This run uses the IHP SG13G2 PDK with a modified .lib file. The gates' delay, capacitance and power values were changed, so the results differ from those of the original IHP SG13G2. The other PDK files (.lef, .gds, wire RC) are unchanged.

===== src/rtl/fp_pkg.sv =====
// Shared floating-point definitions for the multiplier pipeline.
//   fp_class_e  : operand classification
//   FLAG_*      : bit positions inside the 4-bit exception flag vector
//   RM_*        : rounding-mode encodings
//   fp_qnan()   : canonical quiet NaN for a given exponent/mantissa width
package fp_pkg;

    typedef enum logic [2:0] {ZERO, SUB, NORM, INF, QNAN, SNAN} fp_class_e;

    localparam int FLAG_INVALID   = 3;
    localparam int FLAG_OVERFLOW  = 2;
    localparam int FLAG_UNDERFLOW = 1;
    localparam int FLAG_INEXACT   = 0;

    localparam logic RM_RNE = 1'b0;
    localparam logic RM_RTZ = 1'b1;

    // {0, all-ones exponent, 100..0}, right-aligned in a 64-bit container.
    function automatic logic [63:0] fp_qnan(input int exp_w, input int man_w);
        logic [63:0] exp_ones;
        logic [63:0] quiet_bit;
        exp_ones  = ((64'd1 << exp_w) - 64'd1) << man_w;
        quiet_bit = 64'd1 << (man_w - 1);
        return exp_ones | quiet_bit;
    endfunction

endpackage


===== src/rtl/fp_classify.sv =====
// Operand classifier.
//   op      : in  {exp, man} of one operand (sign not needed here)
//   cls     : out ZERO / SUB / NORM / INF / QNAN / SNAN
//   is_zero : out operand counts as zero once subnormals are flushed
module fp_classify
    import fp_pkg::*;
#(
    parameter int EXP_W = 8,
    parameter int MAN_W = 7
) (
    input  logic [EXP_W+MAN_W-1:0] op,
    output fp_class_e              cls,
    output logic                   is_zero
);

    logic [EXP_W-1:0] exp_f;
    logic [MAN_W-1:0] man_f;

    assign exp_f = op[MAN_W +: EXP_W];
    assign man_f = op[MAN_W-1:0];

    always_comb begin
        cls = NORM;
        if (&exp_f) begin
            if (man_f == '0)          cls = INF;
            else if (man_f[MAN_W-1])  cls = QNAN;
            else                      cls = SNAN;
        end else if (exp_f == '0) begin
            cls = (man_f == '0) ? ZERO : SUB;
        end
    end

    assign is_zero = (cls == ZERO) || (cls == SUB);

endmodule


===== src/rtl/fp_mult_pipe.sv =====
// Pipelined floating-point multiplier (default bfloat16), STAGES-cycle latency.
//   clk_i, rst_ni             : clock, asynchronous active-low reset
//   in_valid_i / in_ready_o   : operand handshake
//   a_i, b_i                  : operands {sign, exp, man}
//   rnd_mode_i                : 0 = round-nearest-even, 1 = round-toward-zero
//   tag_i / tag_o             : opaque tag travelling with the operation
//   out_valid_o / out_ready_i : result handshake
//   result_o                  : product
//   flags_o                   : {invalid, overflow, underflow, inexact}
//
// Handshake: a beat transfers on a cycle where valid && ready. Every stage
// keeps a valid bit and loads whenever it is empty or its occupant moves on in
// the same cycle, so bubbles collapse and 1 op/cycle flows with out_ready_i
// high. in_ready_o depends on out_ready_i and stage occupancy only, never on
// in_valid_i. A stalled output holds result/flags/tag stable.
module fp_mult_pipe
    import fp_pkg::*;
#(
    parameter int EXP_W  = 8,
    parameter int MAN_W  = 7,
    parameter int STAGES = 2,
    parameter int TAG_W  = 5
) (
    input  logic                   clk_i,
    input  logic                   rst_ni,
    input  logic                   in_valid_i,
    output logic                   in_ready_o,
    input  logic [EXP_W+MAN_W:0]   a_i,
    input  logic [EXP_W+MAN_W:0]   b_i,
    input  logic                   rnd_mode_i,
    input  logic [TAG_W-1:0]       tag_i,
    output logic                   out_valid_o,
    input  logic                   out_ready_i,
    output logic [EXP_W+MAN_W:0]   result_o,
    output logic [3:0]             flags_o,
    output logic [TAG_W-1:0]       tag_o
);

    localparam int W    = 1 + EXP_W + MAN_W;
    localparam int PW   = 2 * (MAN_W + 1);
    localparam int XW   = EXP_W + 2;
    localparam int MIDN = (STAGES > 1) ? STAGES - 1 : 1;
    localparam logic [63:0]          QNAN_FULL = fp_qnan(EXP_W, MAN_W);
    localparam logic [W-1:0]         CANON_NAN = QNAN_FULL[W-1:0];
    localparam logic signed [XW-1:0] BIAS_X    = XW'(2**(EXP_W-1) - 1);
    localparam logic signed [XW-1:0] EXP_MAX   = XW'(2**EXP_W - 1);
    localparam logic signed [XW-1:0] EXP_ZERO  = '0;

    // Everything the back end needs: a fully resolved special result, or the
    // sign/exponent sum/raw significand product still to be normalised.
    typedef struct packed {
        logic                   special;
        logic [W-1:0]           spec_res;
        logic [3:0]             spec_flags;
        logic                   sign;
        logic signed [XW-1:0]   exp_sum;
        logic [PW-1:0]          prod;
        logic                   rnd;
        logic [TAG_W-1:0]       tag;
    } mid_t;

    // ---------------- S0: classify, specials, exponent sum, product --------
    fp_class_e cls_a, cls_b;
    logic      zero_a, zero_b;
    logic      nan_a, nan_b, inf_a, inf_b, sign_ab;
    mid_t      mid_d;

    fp_classify #(.EXP_W(EXP_W), .MAN_W(MAN_W)) u_cls_a (
        .op(a_i[W-2:0]), .cls(cls_a), .is_zero(zero_a));
    fp_classify #(.EXP_W(EXP_W), .MAN_W(MAN_W)) u_cls_b (
        .op(b_i[W-2:0]), .cls(cls_b), .is_zero(zero_b));

    assign nan_a   = (cls_a == QNAN) || (cls_a == SNAN);
    assign nan_b   = (cls_b == QNAN) || (cls_b == SNAN);
    assign inf_a   = (cls_a == INF);
    assign inf_b   = (cls_b == INF);
    assign sign_ab = a_i[W-1] ^ b_i[W-1];

    always_comb begin
        mid_d         = '0;
        mid_d.sign    = sign_ab;
        mid_d.rnd     = rnd_mode_i;
        mid_d.tag     = tag_i;
        mid_d.exp_sum = $signed({2'b00, a_i[W-2 -: EXP_W]})
                      + $signed({2'b00, b_i[W-2 -: EXP_W]}) - BIAS_X;
        mid_d.prod    = PW'({1'b1, a_i[MAN_W-1:0]}) * PW'({1'b1, b_i[MAN_W-1:0]});
        if (nan_a || nan_b) begin
            mid_d.special                  = 1'b1;
            mid_d.spec_res                 = CANON_NAN;
            mid_d.spec_flags[FLAG_INVALID] = (cls_a == SNAN) || (cls_b == SNAN);
        end else if ((inf_a && zero_b) || (inf_b && zero_a)) begin
            mid_d.special                  = 1'b1;
            mid_d.spec_res                 = CANON_NAN;
            mid_d.spec_flags[FLAG_INVALID] = 1'b1;
        end else if (inf_a || inf_b) begin
            mid_d.special  = 1'b1;
            mid_d.spec_res = {sign_ab, {EXP_W{1'b1}}, {MAN_W{1'b0}}};
        end else if (zero_a || zero_b) begin
            // Subnormals are already folded into zero_a/zero_b (flush to zero).
            mid_d.special  = 1'b1;
            mid_d.spec_res = {sign_ab, {(W-1){1'b0}}};
        end
    end

    // ---------------- Pipeline control ------------------------------------
    logic [STAGES-1:0] v_q, vin, en;
    logic              open_slot;
    mid_t              mid_q [MIDN];
    mid_t              pack_in;
    logic [W-1:0]      res_q;
    logic [3:0]        flg_q;
    logic [TAG_W-1:0]  tag_q;

    // Stage k may load when some stage at or after k is empty, or the output
    // is draining; that lets everything upstream of a hole shift forward.
    always_comb begin
        en        = '0;
        vin       = '0;
        open_slot = out_ready_i;
        for (int k = STAGES - 1; k >= 0; k--) begin
            open_slot = open_slot || !v_q[k];
            en[k]     = open_slot;
        end
        vin[0] = in_valid_i;
        for (int k = 1; k < STAGES; k++) vin[k] = v_q[k-1];
    end

    generate
        if (STAGES == 1) begin : g_direct
            assign pack_in = mid_d;
        end else begin : g_piped
            assign pack_in = mid_q[STAGES-2];
        end
    endgenerate

    // ---------------- Last stage: normalise, round, pack -------------------
    logic [PW-2:0]          prod_n;
    logic                   norm, guard_b, sticky, inc;
    logic [MAN_W:0]         man_r;
    logic signed [XW-1:0]   exp_f;
    logic [W-1:0]           res_d;
    logic [3:0]             flg_d;

    always_comb begin
        // Product lies in [1,4): align so the leading one sits just above the
        // stored mantissa field, then the bits below give guard and sticky.
        norm    = pack_in.prod[PW-1];
        prod_n  = norm ? pack_in.prod[PW-2:0] : {pack_in.prod[PW-3:0], 1'b0};
        guard_b = prod_n[PW-2-MAN_W];
        sticky  = |prod_n[PW-3-MAN_W:0];
        inc     = (pack_in.rnd == RM_RNE) && guard_b && (sticky || prod_n[PW-1-MAN_W]);
        man_r   = {1'b0, prod_n[PW-2 -: MAN_W]} + {{MAN_W{1'b0}}, inc};
        // A carry out of the mantissa leaves it all-zero and bumps the exponent.
        exp_f   = pack_in.exp_sum + XW'(norm) + XW'(man_r[MAN_W]);

        res_d = {pack_in.sign, exp_f[EXP_W-1:0], man_r[MAN_W-1:0]};
        flg_d = '0;
        flg_d[FLAG_INEXACT] = guard_b || sticky;
        if (pack_in.special) begin
            res_d = pack_in.spec_res;
            flg_d = pack_in.spec_flags;
        end else if (exp_f >= EXP_MAX) begin
            flg_d[FLAG_OVERFLOW] = 1'b1;
            flg_d[FLAG_INEXACT]  = 1'b1;
            res_d = (pack_in.rnd == RM_RNE)
                  ? {pack_in.sign, {EXP_W{1'b1}}, {MAN_W{1'b0}}}
                  : {pack_in.sign, {(EXP_W-1){1'b1}}, 1'b0, {MAN_W{1'b1}}};
        end else if (exp_f <= EXP_ZERO) begin
            flg_d[FLAG_UNDERFLOW] = 1'b1;
            flg_d[FLAG_INEXACT]   = 1'b1;
            res_d = {pack_in.sign, {(W-1){1'b0}}};
        end
    end

    // ---------------- Registers -------------------------------------------
    always_ff @(posedge clk_i or negedge rst_ni) begin
        if (!rst_ni) begin
            v_q <= '0;
            for (int k = 0; k < MIDN; k++) mid_q[k] <= '0;
            res_q <= '0;
            flg_q <= '0;
            tag_q <= '0;
        end else begin
            for (int k = 0; k < STAGES; k++) begin
                if (en[k]) v_q[k] <= vin[k];
            end
            if (STAGES > 1 && en[0] && in_valid_i) mid_q[0] <= mid_d;
            for (int k = 1; k < STAGES - 1; k++) begin
                if (en[k] && v_q[k-1]) mid_q[k] <= mid_q[k-1];
            end
            if (en[STAGES-1] && vin[STAGES-1]) begin
                res_q <= res_d;
                flg_q <= flg_d;
                tag_q <= pack_in.tag;
            end
        end
    end

    assign in_ready_o  = en[0];
    assign out_valid_o = v_q[STAGES-1];
    assign result_o    = res_q;
    assign flags_o     = flg_q;
    assign tag_o       = tag_q;

endmodule


===== config.mk =====
export PLATFORM = ihp-sg13g2
export DESIGN_NAME = fp_mult_pipe
export DESIGN_NICKNAME = d
export VERILOG_FILES = /design/src/rtl/fp_pkg.sv /design/src/rtl/fp_classify.sv /design/src/rtl/fp_mult_pipe.sv
export SDC_FILE = /design/constraint.sdc
export NUM_CORES = 1
export LEC_CHECK = 0
export BUFFER_PORTS_ARGS = -buffer_cell sg13g2_buf_1
export CORE_MARGIN = 24
export CORE_UTILIZATION = 40
export DETAILED_ROUTE_END_ITERATION = 6
export GPL_TIMING_DRIVEN = 0
export HOLD_SLACK_MARGIN = 0.05
export LIB_FILES = /design/modified/sg13g2_stdcell_typ_1p20V_25C.lib
export SYNTH_ARGS = -nofsm -noshare
export SYNTH_HDL_FRONTEND = slang
export SYNTH_SLANG_ARGS = --single-unit

===== constraint.sdc =====
create_clock -name clk_i -period 5.7 [get_ports clk_i]
set_input_delay 1.14 -clock clk_i [delete_from_list [all_inputs] [get_ports clk_i]]
set_output_delay 1.14 -clock clk_i [all_outputs]
set_load 0.02 [all_outputs]

===== ihp-sg13g2_excerpts/config.mk =====
# Excerpt of ihp-sg13g2/config.mk
# A value set with ?= is a default, which the design's own settings replace.
export DONT_USE_CELLS += \
sg13g2_lgcp_1 \
sg13g2_sighold \
sg13g2_slgcp_1 \
sg13g2_dfrbp_2
export IO_PLACER_V ?= Metal2
export IO_PLACER_H ?= Metal3
export CORE_MARGIN ?= 17.5
export PLACE_DENSITY ?= 0.65
export MIN_ROUTING_LAYER    ?= Metal2
export MAX_ROUTING_LAYER    ?= Metal5

===== ihp-sg13g2_excerpts/tech.lef =====
# Excerpt of ihp-sg13g2/lef/sg13g2_tech.lef
LAYER Metal1
  TYPE ROUTING ;
  DIRECTION HORIZONTAL ;
  PITCH 0.42 ;
  WIDTH 0.16 ;
END Metal1
LAYER Metal2
  TYPE ROUTING ;
  DIRECTION VERTICAL ;
  PITCH 0.48 ;
  WIDTH 0.20 ;
END Metal2
LAYER Metal3
  TYPE ROUTING ;
  DIRECTION HORIZONTAL ;
  PITCH 0.42 ;
  WIDTH 0.20 ;
END Metal3
LAYER Metal4
  TYPE ROUTING ;
  DIRECTION VERTICAL ;
  PITCH 0.48 ;
  WIDTH 0.20 ;
END Metal4
LAYER Metal5
  TYPE ROUTING ;
  DIRECTION HORIZONTAL ;
  PITCH 0.42 ;
  WIDTH 0.20 ;
END Metal5
# Excerpt of ihp-sg13g2/lef/sg13g2_stdcell.lef
SITE CoreSite
  CLASS CORE ;
  SIZE 0.48 BY 3.78 ;
END CoreSite

===== ihp-sg13g2_excerpts/setRC.tcl =====
# Excerpt of ihp-sg13g2/setRC.tcl
# kohm/um and pF/um, for estimates until the routed wires are extracted.
set_layer_rc -layer Metal2 -resistance 2.53519E-03 -capacitance 1.69121E-04
set_layer_rc -layer Metal3 -resistance 1.54329E-03 -capacitance 1.82832E-04
set_layer_rc -layer Metal4 -resistance 6.31424E-04 -capacitance 1.66454E-04
set_layer_rc -layer Metal5 -resistance 6.84051E-04 -capacitance 8.57431E-05
set_wire_rc -signal -resistance 2.07259E-03 -capacitance 1.73072E-04
set_wire_rc -clock -resistance 2.48603E-03 -capacitance 1.44812E-04

===== ihp-sg13g2_excerpts/modified/cells.lib =====
/* modified .lib (not the original values) */
/* An excerpt, not the whole library; the values are the modified ones that the flow read. Cells:
   for some kinds of gate, the type with the most total area after synthesis. It also covers part of
   the worst setup path after synthesis. Delay tables are given for some arcs of that path, cut to
   the rows and columns near its slews and loads. Of an arc's conditions, only those that set its
   delay on the path are kept. The other tables are samples, cut to their first index points. Other
   cells, attributes and tables are omitted. */
/* /design/modified/sg13g2_stdcell_typ_1p20V_25C.lib (modified) */
library (sg13g2_stdcell_typ_1p20V_25C) {
  delay_model : table_lookup;
  capacitive_load_unit (1,pf);
  leakage_power_unit : "1pW";
  time_unit : "1ns";
  voltage_unit : "1V";
  input_threshold_pct_fall : 50;
  input_threshold_pct_rise : 50;
  nom_voltage : 1.2;
  output_threshold_pct_fall : 50;
  output_threshold_pct_rise : 50;
  slew_lower_threshold_pct_fall : 20;
  slew_lower_threshold_pct_rise : 20;
  slew_upper_threshold_pct_fall : 80;
  slew_upper_threshold_pct_rise : 80;
  power_lut_template (POWER_7x7ds1) {
    variable_1 : input_transition_time;
    variable_2 : total_output_net_capacitance;
  }
  lu_table_template (TIMING_DELAY_7x7ds1) {
    variable_1 : input_net_transition;
    variable_2 : total_output_net_capacitance;
  }
  power_lut_template (passive_POWER_7x1ds1) {
    variable_1 : input_transition_time;
  }
  cell (sg13g2_a21o_1) {
    area : 12.7008;
    pin (X) {
      direction : "output";
      function : "((A1*A2)+B1)";
      timing () {
        related_pin : "A1";
        timing_sense : positive_unate;
        timing_type : combinational;
        when : "!B1";
        cell_fall (TIMING_DELAY_7x7ds1) {
          index_1 ("0.0186, 0.0966");
          index_2 ("0.001, 0.0234");
          values ( \
            "0.0561391, 0.0949587", \
            "0.0743675, 0.1136" \
          );
        }
      }
    }
    pin (A1) {
      direction : "input";
      capacitance : 0.00198383;
    }
    pin (A2) {
      direction : "input";
      capacitance : 0.00204936;
    }
    pin (B1) {
      direction : "input";
      capacitance : 0.00192109;
    }
  }
  cell (sg13g2_a21oi_1) {
    area : 9.072;
    cell_leakage_power : 121.346;
    pin (Y) {
      direction : "output";
      function : "!((A1*A2)+B1)";
    }
    pin (A1) {
      direction : "input";
      capacitance : 0.00220016;
    }
    pin (A2) {
      direction : "input";
      capacitance : 0.00222613;
    }
    pin (B1) {
      direction : "input";
      capacitance : 0.00210115;
    }
  }
  cell (sg13g2_and2_1) {
    area : 9.072;
    cell_leakage_power : 145.867;
    pin (X) {
      direction : "output";
      function : "(A*B)";
    }
    pin (A) {
      direction : "input";
      capacitance : 0.00188149;
    }
    pin (B) {
      direction : "input";
      capacitance : 0.00187673;
    }
  }
  cell (sg13g2_and3_2) {
    area : 12.7008;
    pin (X) {
      direction : "output";
      function : "(A*B*C)";
      timing () {
        related_pin : "C";
        timing_sense : positive_unate;
        timing_type : combinational;
        cell_fall (TIMING_DELAY_7x7ds1) {
          index_1 ("0.0186, 0.0966, 0.174");
          index_2 ("0.001, 0.0468, 0.078");
          values ( \
            "0.089346, 0.162408, 0.20157", \
            "0.133922, 0.207787, 0.247034", \
            "0.166846, 0.242779, 0.282084" \
          );
        }
      }
    }
    pin (A) {
      direction : "input";
      capacitance : 0.0018903;
    }
    pin (B) {
      direction : "input";
      capacitance : 0.00186773;
    }
    pin (C) {
      direction : "input";
      capacitance : 0.0018706;
    }
  }
  cell (sg13g2_buf_1) {
    area : 7.2576;
    cell_leakage_power : 175.404;
    pin (X) {
      direction : "output";
      function : "A";
    }
    pin (A) {
      direction : "input";
      capacitance : 0.00162964;
    }
  }
  cell (sg13g2_buf_4) {
    area : 14.5152;
    pin (X) {
      direction : "output";
      function : "A";
      timing () {
        related_pin : "A";
        timing_sense : positive_unate;
        timing_type : combinational;
        cell_rise (TIMING_DELAY_7x7ds1) {
          index_1 ("0.0186, 0.0966");
          index_2 ("0.001, 0.0936, 0.156");
          values ( \
            "0.0573988, 0.118642, 0.1543", \
            "0.0911752, 0.153377, 0.188849" \
          );
        }
      }
    }
    pin (A) {
      direction : "input";
      capacitance : 0.00266555;
    }
  }
  cell (sg13g2_dfrbpq_1) {
    area : 48.9888;
    cell_leakage_power : 520.726;
    pin (Q) {
      direction : "output";
      function : "IQ";
      timing () {
        related_pin : "CLK";
        timing_sense : non_unate;
        timing_type : rising_edge;
        cell_rise (TIMING_DELAY_7x7ds1) {
          index_1 ("0.0186, 0.0966");
          index_2 ("0.001, 0.0234, 0.039");
          values ( \
            "0.103166, 0.146227, 0.174816", \
            "0.127963, 0.171403, 0.200068" \
          );
        }
      }
    }
    pin (CLK) {
      direction : "input";
      capacitance : 0.00271429;
      internal_power () {
        rise_power (passive_POWER_7x1ds1) {
          index_1 ("0.0186, 0.0966, 0.174");
          values ( \
            "0.00916884, 0.00884821, 0.00887013" \
          );
        }
      }
    }
    pin (D) {
      direction : "input";
      capacitance : 0.00139123;
    }
    pin (RESET_B) {
      direction : "input";
      capacitance : 0.00498493;
    }
    ff (IQ,IQN) {
      clear : "RESET_B'";
      clocked_on : "CLK";
      next_state : "D";
    }
  }
  cell (sg13g2_inv_1) {
    area : 5.4432;
    cell_leakage_power : 48.5125;
    pin (Y) {
      direction : "output";
      function : "!(A)";
      timing () {
        related_pin : "A";
        timing_sense : negative_unate;
        timing_type : combinational;
        cell_rise (TIMING_DELAY_7x7ds1) {
          index_1 ("0.0186, 0.0966, 0.174");
          index_2 ("0.001, 0.0234, 0.039");
          values ( \
            "0.0141896, 0.0585789, 0.0884145", \
            "0.027485, 0.0878915, 0.118916", \
            "0.0341269, 0.111111, 0.145754" \
          );
        }
      }
    }
    pin (A) {
      direction : "input";
      capacitance : 0.00215059;
    }
  }
  cell (sg13g2_mux2_1) {
    area : 18.144;
    cell_leakage_power : 312.851;
    pin (X) {
      direction : "output";
      function : "(!S*A0)+(S*A1)";
      timing () {
        related_pin : "S";
        timing_sense : negative_unate;
        timing_type : combinational;
        when : "(A0 * !A1)";
        cell_rise (TIMING_DELAY_7x7ds1) {
          index_1 ("0.0186, 0.0966, 0.174");
          index_2 ("0.001, 0.0234, 0.039");
          values ( \
            "0.0947608, 0.151539, 0.187359", \
            "0.122068, 0.178931, 0.214763", \
            "0.13905, 0.195892, 0.231659" \
          );
        }
      }
    }
    pin (A0) {
      direction : "input";
      capacitance : 0.00280836;
    }
    pin (A1) {
      direction : "input";
      capacitance : 0.00291346;
    }
    pin (S) {
      direction : "input";
      capacitance : 0.00510081;
    }
  }
  cell (sg13g2_nand2_1) {
    area : 7.2576;
    cell_leakage_power : 104.807;
    pin (Y) {
      direction : "output";
      function : "!(A*B)";
      internal_power () {
        related_pin : "B";
        rise_power (POWER_7x7ds1) {
          index_1 ("0.0186, 0.0966");
          index_2 ("0.001, 0.0234");
          values ( \
            "0.00186061, 0.00200133", \
            "0.0017151, 0.00187149" \
          );
        }
      }
    }
    pin (A) {
      direction : "input";
      capacitance : 0.0023376;
    }
    pin (B) {
      direction : "input";
      capacitance : 0.00241228;
    }
  }
  cell (sg13g2_nand4_1) {
    area : 10.8864;
    pin (Y) {
      direction : "output";
      function : "!(A*B*C*D)";
      timing () {
        related_pin : "C";
        timing_sense : negative_unate;
        timing_type : combinational;
        cell_fall (TIMING_DELAY_7x7ds1) {
          index_1 ("0.0186, 0.0966, 0.174");
          index_2 ("0.001, 0.0234");
          values ( \
            "0.0609761, 0.197978", \
            "0.0807268, 0.221069", \
            "0.0945275, 0.241141" \
          );
        }
      }
    }
    pin (A) {
      direction : "input";
      capacitance : 0.00232553;
    }
    pin (B) {
      direction : "input";
      capacitance : 0.00243838;
    }
    pin (C) {
      direction : "input";
      capacitance : 0.00245355;
    }
    pin (D) {
      direction : "input";
      capacitance : 0.00242947;
    }
  }
  cell (sg13g2_nor2_1) {
    area : 7.2576;
    cell_leakage_power : 64.6803;
    pin (Y) {
      direction : "output";
      function : "!(A+B)";
    }
    pin (A) {
      direction : "input";
      capacitance : 0.00279743;
    }
    pin (B) {
      direction : "input";
      capacitance : 0.00268554;
    }
  }
  cell (sg13g2_nor3_1) {
    area : 9.072;
    pin (Y) {
      direction : "output";
      function : "!(A+B+C)";
      timing () {
        related_pin : "B";
        timing_sense : negative_unate;
        timing_type : combinational;
        cell_rise (TIMING_DELAY_7x7ds1) {
          index_1 ("0.0186, 0.0966");
          index_2 ("0.001, 0.0234");
          values ( \
            "0.0620561, 0.235044", \
            "0.0839401, 0.260038" \
          );
        }
      }
    }
    pin (A) {
      direction : "input";
      capacitance : 0.0027701;
    }
    pin (B) {
      direction : "input";
      capacitance : 0.00278048;
    }
    pin (C) {
      direction : "input";
      capacitance : 0.00266686;
    }
  }
  cell (sg13g2_o21ai_1) {
    area : 9.072;
    cell_leakage_power : 107.644;
    pin (Y) {
      direction : "output";
      function : "!((A1+A2)*B1)";
      timing () {
        related_pin : "A2";
        timing_sense : negative_unate;
        timing_type : combinational;
        cell_fall (TIMING_DELAY_7x7ds1) {
          index_1 ("0.0186, 0.0966");
          index_2 ("0.001, 0.0234, 0.039");
          values ( \
            "0.0247731, 0.084214, 0.124652", \
            "0.0394163, 0.106307, 0.147267" \
          );
        }
      }
    }
    pin (A1) {
      direction : "input";
      capacitance : 0.00286582;
    }
    pin (A2) {
      direction : "input";
      capacitance : 0.00283951;
    }
    pin (B1) {
      direction : "input";
      capacitance : 0.00272819;
    }
  }
  cell (sg13g2_or2_1) {
    area : 9.072;
    cell_leakage_power : 97.6607;
    pin (X) {
      direction : "output";
      function : "(A+B)";
    }
    pin (A) {
      direction : "input";
      capacitance : 0.00251812;
    }
    pin (B) {
      direction : "input";
      capacitance : 0.00234306;
    }
  }
  cell (sg13g2_or2_2) {
    area : 10.8864;
    pin (X) {
      direction : "output";
      function : "(A+B)";
      timing () {
        related_pin : "B";
        timing_sense : positive_unate;
        timing_type : combinational;
        cell_fall (TIMING_DELAY_7x7ds1) {
          index_1 ("0.0186, 0.0966");
          index_2 ("0.001, 0.0468");
          values ( \
            "0.109658, 0.185072", \
            "0.142617, 0.218266" \
          );
        }
      }
    }
    pin (A) {
      direction : "input";
      capacitance : 0.00250521;
    }
    pin (B) {
      direction : "input";
      capacitance : 0.0023293;
    }
  }
  cell (sg13g2_xnor2_1) {
    area : 14.5152;
    cell_leakage_power : 194.767;
    pin (Y) {
      direction : "output";
      function : "!(A^B)";
      timing () {
        related_pin : "A";
        timing_sense : positive_unate;
        timing_type : combinational;
        when : "B";
        cell_fall (TIMING_DELAY_7x7ds1) {
          index_1 ("0.0186, 0.0966, 0.174");
          index_2 ("0.001, 0.0234, 0.039");
          values ( \
            "0.0541067, 0.127642, 0.176493", \
            "0.0811178, 0.154807, 0.203771", \
            "0.0989322, 0.172985, 0.221896" \
          );
        }
      }
      internal_power () {
        related_pin : "B";
        rise_power (POWER_7x7ds1) {
          index_1 ("0.0186, 0.0966, 0.174");
          index_2 ("0.001, 0.0234");
          values ( \
            "0.00859103, 0.00855533", \
            "0.00822687, 0.00839713", \
            "0.00823289, 0.00841218" \
          );
        }
      }
    }
    pin (A) {
      direction : "input";
      capacitance : 0.00522826;
    }
    pin (B) {
      direction : "input";
      capacitance : 0.00473213;
    }
  }
}

(results with the modified .lib)
; ---- Word level (Yosys, flattened, before mapping)
; Index checks and enable logic that the tools add are counted.
[word_totals]
regBits = 78
inputBits = 42
elab_cells = 87
[classes]
add_sub_neg = 5
multipliers = 1
n_lt_le_gt_ge = 2
n_eq_ne = 8
n_mux = 26
bitwise_logic = 2
reduce_logical = 30
[op_table]
columns = op, n
row1 = 17-bit 2-to-1 mux, 3
row2 = 15-bit 2-to-1 mux, 3
row3 = 3-bit 2-to-1 mux, 7
row4 = 10-bit by 1-bit adder with 10-bit output, 2
row5 = 18-bit 2-to-1 mux, 1
row6 = 8-bit logical NOT, 2
row7 = 8-bit by 8-bit multiplier with 16-bit output, 1
row8 = 16-bit 2-to-1 mux, 1
row9 = 8-bit AND reduction, 2
row10 = 7-bit logical NOT, 2
row11 = 1-bit logical OR, 13
row12 = "3-bit == test, second input constant", 4
row13 = "10-bit by 9-bit >= comparator with 1-bit output, second input constant", 1
row14 = "10-bit by 1-bit <= comparator with 1-bit output, second input constant", 1
row15 = "9-bit by 7-bit subtractor with 10-bit output, second input constant", 1
row16 = 8-bit by 8-bit adder with 9-bit output, 1
row17 = 1-bit 2-to-1 mux, 9
row18 = 7-bit by 1-bit adder with 8-bit output, 1
row19 = 8-bit 2-to-1 mux, 1
row20 = 7-bit OR reduction, 1
row21 = "3-bit by 1-bit == test with 1-bit output, second input constant", 2
row22 = "3-bit by 2-bit == test with 1-bit output, second input constant", 2
row23 = 1-bit logical AND, 6
row24 = 3-bit logical NOT, 2
row25 = other kinds (4), 5

; ---- Logic depth before layout (Yosys ltp)
[depth]
ltp_word = 11
depth_mapped = 20
ltp_nobuf = 15

; ---- Cells and area by module
; From an unflattened synthesis, not the netlist that was laid out.
[unflattened]
hier_cells = 1023
hier_area_um2 = 12806.6
[modules_own_cells]
columns = module, n_inst, cells_each, area_each_um2, seq_area_each_um2
row1 = fp_mult_pipe, 1, 997, 12505.4, 3184.3
row2 = fp_classify, 2, 13, 150.6, 0.0

; ---- Worst setup path before layout
; OpenSTA, ideal clock, no wires.
[synth_timing]
path_kind = in2reg
start = input a_i[5]
end = register mid_q[19] (netlist name)
arrival_ns = 2.620
setup_slack_ns = 2.997
stages = 19
path_buffers = 4
path_cell_list = buf_8 and2_1 buf_2 xnor2_1 xnor2_1 or3_1 and3_2 nor3_1 a221oi_1 or2_2 nand4_1 nand4_1 buf_4 a21o_1 a221oi_1 buf_4 o21ai_1 mux2_1 nand4_1
[synth_between]
elab_chain_len = 1
[synth_lines]
columns = item, line
row1 = from (decl), fp_mult_pipe.sv:28  ; input logic [EXP_W+MAN_W:0] a_i,
row2 = 8-bit by 8-bit multiplier with 16-bit output, fp_mult_pipe.sv:86  ; mid_d.prod = PW'({1'b1, a_i[MAN_W-1:0]}) * PW'({1'b1, b_i[MAN_W-1:0]});
row3 = "to (signal, indexed assignment)", fp_mult_pipe.sv:189  ; if (en[k] && v_q[k-1]) mid_q[k] <= mid_q[k-1];
row4 = to (decl), fp_mult_pipe.sv:108  ; mid_t mid_q [MIDN];
; Every way passes these cells.
; A chain may end at the register's enable or synchronous reset.

; ---- Worst setup path after layout
[layout_timing]
start = input a_i[3]
end = register mid_q[19] (netlist name)
; The elaborated chain is that of the path after synthesis.

; ---- Use of the excerpt's cells after synthesis
[synth_cell_usage]
columns = cell, n, area_um2
row1 = dfrbpq_1, 65, 3184.3
row2 = xnor2_1, 82, 1190.2
row3 = nand2_1, 133, 965.3
row4 = o21ai_1, 95, 861.8
row5 = a21oi_1, 67, 607.8
row6 = nor2_1, 75, 544.3
row7 = buf_1, 60, 435.5
row8 = mux2_1, 24, 435.5
row9 = a21o_1, 27, 342.9
row10 = and2_1, 33, 299.4
row11 = nand4_1, 27, 293.9
row12 = inv_1, 34, 185.1
row13 = or2_1, 17, 154.2
row14 = buf_4, 10, 145.2
row15 = nor3_1, 15, 136.1
row16 = and3_2, 1, 12.7
row17 = or2_2, 1, 10.9
row18 = other types (16), 183, 2124.0
row19 = total, 949, 11929.0

; ---- Worst setup path after synthesis, arc by arc
; OpenSTA, ideal clock, no wires.
[synth_path_start]
path_kind = in2reg
port_arrival_ns = 1.1400
[synth_arcs]
columns = cell, arc, edge_in_out, input_slew_ns, fanout, load_pF, arc_delay_ns
row1 = buf_8, A -> X, fall -> fall, 0.0000, 6, 0.0127, 0.0472
row2 = and2_1, B -> X, fall -> fall, 0.0160, 1, 0.0018, 0.0680
row3 = buf_2, A -> X, fall -> fall, 0.0194, 3, 0.0100, 0.0595
row4 = xnor2_1, A -> Y, fall -> fall, 0.0233, 1, 0.0047, 0.0679
row5 = xnor2_1, B -> Y, fall -> fall, 0.0376, 4, 0.0103, 0.0897
row6 = or3_1, A -> X, fall -> fall, 0.0638, 2, 0.0040, 0.1524
row7 = and3_2, C -> X, fall -> fall, 0.0362, 3, 0.0105, 0.1146
row8 = nor3_1, B -> Y, fall -> rise, 0.0368, 1, 0.0021, 0.0760
row9 = a221oi_1, C1 -> Y, rise -> fall, 0.0598, 3, 0.0064, 0.0327
row10 = or2_2, B -> X, fall -> fall, 0.0531, 4, 0.0090, 0.1374
row11 = nand4_1, C -> Y, fall -> rise, 0.0406, 2, 0.0044, 0.0405
row12 = nand4_1, C -> Y, rise -> fall, 0.0383, 1, 0.0026, 0.0755
row13 = buf_4, A -> X, fall -> fall, 0.0553, 6, 0.0139, 0.0721
row14 = a21o_1, A1 -> X, fall -> fall, 0.0218, 1, 0.0022, 0.0589
row15 = a221oi_1, A2 -> Y, fall -> rise, 0.0153, 1, 0.0028, 0.0812
row16 = buf_4, A -> X, rise -> rise, 0.0637, 5, 0.0145, 0.0859
row17 = o21ai_1, A2 -> Y, rise -> fall, 0.0273, 2, 0.0102, 0.0513
row18 = mux2_1, S -> X, fall -> rise, 0.0511, 1, 0.0025, 0.1100
row19 = nand4_1, B -> Y, rise -> fall, 0.0251, 1, 0.0014, 0.0590
[synth_capture]
arrival_ns = 2.6199
t_required_ns = 5.6166
setup_slack_ns = 2.9967

(results with the modified .lib)
==> impl_metrics.yaml <==
outcome:
  status: "finished, violations left"
  violations: "max-fanout violations"
die:
  design.core.area_sq_mm: 0.0293
  die-area_sq_mm: 0.0487
  ios: 69
  start_util: 0.407
  fp.dieH_um: 221
  n_tap_cell: 0
  num_rows: 45
  die_w_um: 221
finish:
  n_antenna_cell: 0
  nets: 1109
  nFillCells: 1852
  final_common_cell: "buf_1"
  final_cell_mix: "buf_1, nand2_1, o21ai_1, xnor2_1, nor2_1"
  layout-drive-gt1-share: 0.0676
  syn_to_final_growth_pct: 14.1
clock_tree:
  ctsResizeCount: 0
  postCtsHoldBufs: 0
  clockRootBuffer: "buf_8"
  clk_latency_ns: 0.20
  clock_path_buffers: 2
  cts_sinks: 65
  cts_tree: "done"
  htree_levels: 4
  numCtsBuffers: 17
  clk_pin_slew_ns: 0.02
  post-cts-setup-buffers: 0
yosys:
  synth-main-ff-cell: "dfrbpq_1"
  synth.top_cells.by_area: "dfrbpq_1, xnor2_1, nand2_1"
  ys.warnings.count: 1
  synth_cell_types: 33
  yosys_register_bits: 65
  synthCells: 949
  synth_seq_area_share: 0.267
  yosysTopAreaCell: "dfrbpq_1"
  synth.cell_area_sq_mm: 0.0119
  avgSynthCellArea_sq_um: 12.6
  synth_top_area_frac: 0.267
  syn_nets: 991
power_and_ir_drop:
  power_density_mw_per_mm2: 140
  combPwrFrac: 0.339
  switchingPower_uw: 546
  clock_power_share: 0.310
  pwr-share-seq: 0.351
  power.internal_mw: 1.36
  p_leak_nw: 1490
  peakVddDrop_mv: 2.32
  swShare: 0.286
  finalPower_mw: 1.91
setup_path:
  crit_chain: "buf_1 -> buf_8 -> buf_1 -> buf_4 -> buf_1 -> a21oi_1 -> or4_1 -> a221oi_1 -> xor2_1 -> xnor2_1 -> xor2_1 -> xnor2_1 -> o21ai_1 -> nand4_1 -> buf_4 -> a21o_1 -> a221oi_1 -> buf_4 -> o21ai_1 -> mux2_1 -> nand4_1"
  worst-path-buf-inv: 7
  cpLargestDelayFamily: "buffers and inverters"
  cp_max_fo: 8
  required_ns: 5.82
  cp_slowest_cell: "or4_1"
  max_stage_delay_ns: 0.15
  startpoint_type: "input pin"
  crit_type: "in2reg"
  cp-end-kind: "flip-flop"
  reg2reg_from: "mid_q[21]"
  cp.arrival_ns: 3.20
  r2r_end: "result_o[6]"
  reg2reg_slack_ns: 3.73
  ff2ff_path_depth: 18
min_path:
  hold_class: "reg2reg"
  hold_end: "result_o[15]"
  hold_depth: 2
  hp-start: "result_o[15]"
sta:
  fmax_mhz: 325
  period_share: 0.541
  maxSlewHeadroom: 0.894
  setup_violations: 0
  tightestPinTransition_ns: 0.265
  finalHoldViolCount: 0
  rsz0062_at_grt: "false"
  skew_ns: 0.00547
  finalSetupTns_ns: 0
  drv_fanout: 1
  worst_hold_slack_ns: 0.178
  final_max_slew_viol_count: 0
  fin_crit_ns: 3.08
route:
  drc: 0
  first_pass_iters: 5
  vias_per_cell: 6.11
  wire_per_inst_um: 23.1
  vias: 6596
  ant_nets: 0
  drt_iter0_markers: 423
  wl_um: 24900
placed_design:
  gp_congestion: 0.517
  hpwlAfterDp_um: 20500
  portBuffers: 46
run:
  drv_cap: 0
global_routing:
  grt_pass1_wl_um: 39700
  globalRouteOverflowTotal: 0
  grt_max_degree: 17
  grt_pass1_vias: 6562
  antenna_found_initial: 0
  grtUsageTotal: 0.0689
how the worst max path moves through the flow:
stage | startpoint | end | slack [ns] | cells past startpoint
floorplan | a_i[5] | mid_q[19] | 3.00 | 19
CTS | a_i[3] | mid_q[19] | 2.60 | 21
global route | a_i[3] | mid_q[19] | 2.42 | 21
detailed placement | a_i[3] | mid_q[19] | 2.39 | 21
finish | a_i[3] | mid_q[19] | 2.62 | 21
global placement | a_i[3] | mid_q[19] | 2.67 | 20
stage by stage:
stage / util / std cells / area [sq um] / setup slack, ns
finish: 0.465 / 1080 / 13600 / 2.62
global route: 0.465 / 1080 / 13600 / 2.42
CTS: 0.465 / 1080 / 13600 / 2.60
detailed placement: 0.432 / 1048 / 12600 / 2.39
global placement: 0.418 / 995 / 12300 / 2.67
floorplan: - / 949 / 11900 / 3.00
registers in the layout, indices dropped and copies added (netlist names):
signal,flops
tag_o,5
v_q,2
result_o,16
mid_q,38
flags_o,4
worst register-to-register path: cells and delay by family, from the launching register on:
family | cells | stage delay (ns)
flip-flops | 1 | 0.11
multiplexers | 2 | 0.20
AND/OR/NAND/NOR | 7 | 0.90
AO/OA/AOI/OAI | 3 | 0.19
buffers and inverters | 6 | 0.49
cell type report:
type | count | area [sq um] | area share
timing repair buffer | 99 | 719 | 0.0528
clock buffer | 32 | 967 | 0.0710
buffer | 97 | 927 | 0.0681
multi-input combinational | 753 | 7630 | 0.561
inverter | 34 | 185 | 0.0136
sequential | 65 | 3180 | 0.234
power by group through the flow:
stage                     clock (mW)  combinational, mW  sequential (mW)
after floorplan                    0              0.462            0.696
after global placement             0              0.627            0.670
after detailed placement           0              0.646            0.673
after CTS                      0.602              0.649            0.671
after global routing           0.625              0.730            0.680
final                          0.593              0.647            0.670
synthesized netlist by cell type, types with 2 or more instances:
cell type  instances
nand4_1           27
nand2b_1          21
and4_1             5
a22oi_1           18
buf_1             60
or2_1             17
nor4_1             9
xnor2_1           82
a221oi_1          17
nor3_1            15
nand2_1          133
nor2_1            75
xor2_1            25
buf_8              7
dfrbpq_1          65
and2_1            33
or4_1              2
a21o_1            27
inv_1             34
o21ai_1           95
buf_4             10
mux2_1            24
nor2b_1           14
nand3_1           31
a21oi_1           67
buf_2             20
or3_1              6
nand3b_1           5
per-layer routing:
metal   global-route usage  part of all wire  wire length, um
Metal5                   0           0.00024                6
Metal4            0.000455             0.025              627
Metal2               0.176              0.54            13400
Metal3               0.107              0.44            10900
cells by family after synthesis:
kind of cell | share of synthesized area
and+or+nand+nor | 0.284
muxes | 0.0365
buffers and inverters | 0.0932
DFF | 0.267
xor gates and xnor gates | 0.130
AOI/OAI and AO/OA | 0.189
Note: power is estimated with default switching activity, not from simulation.
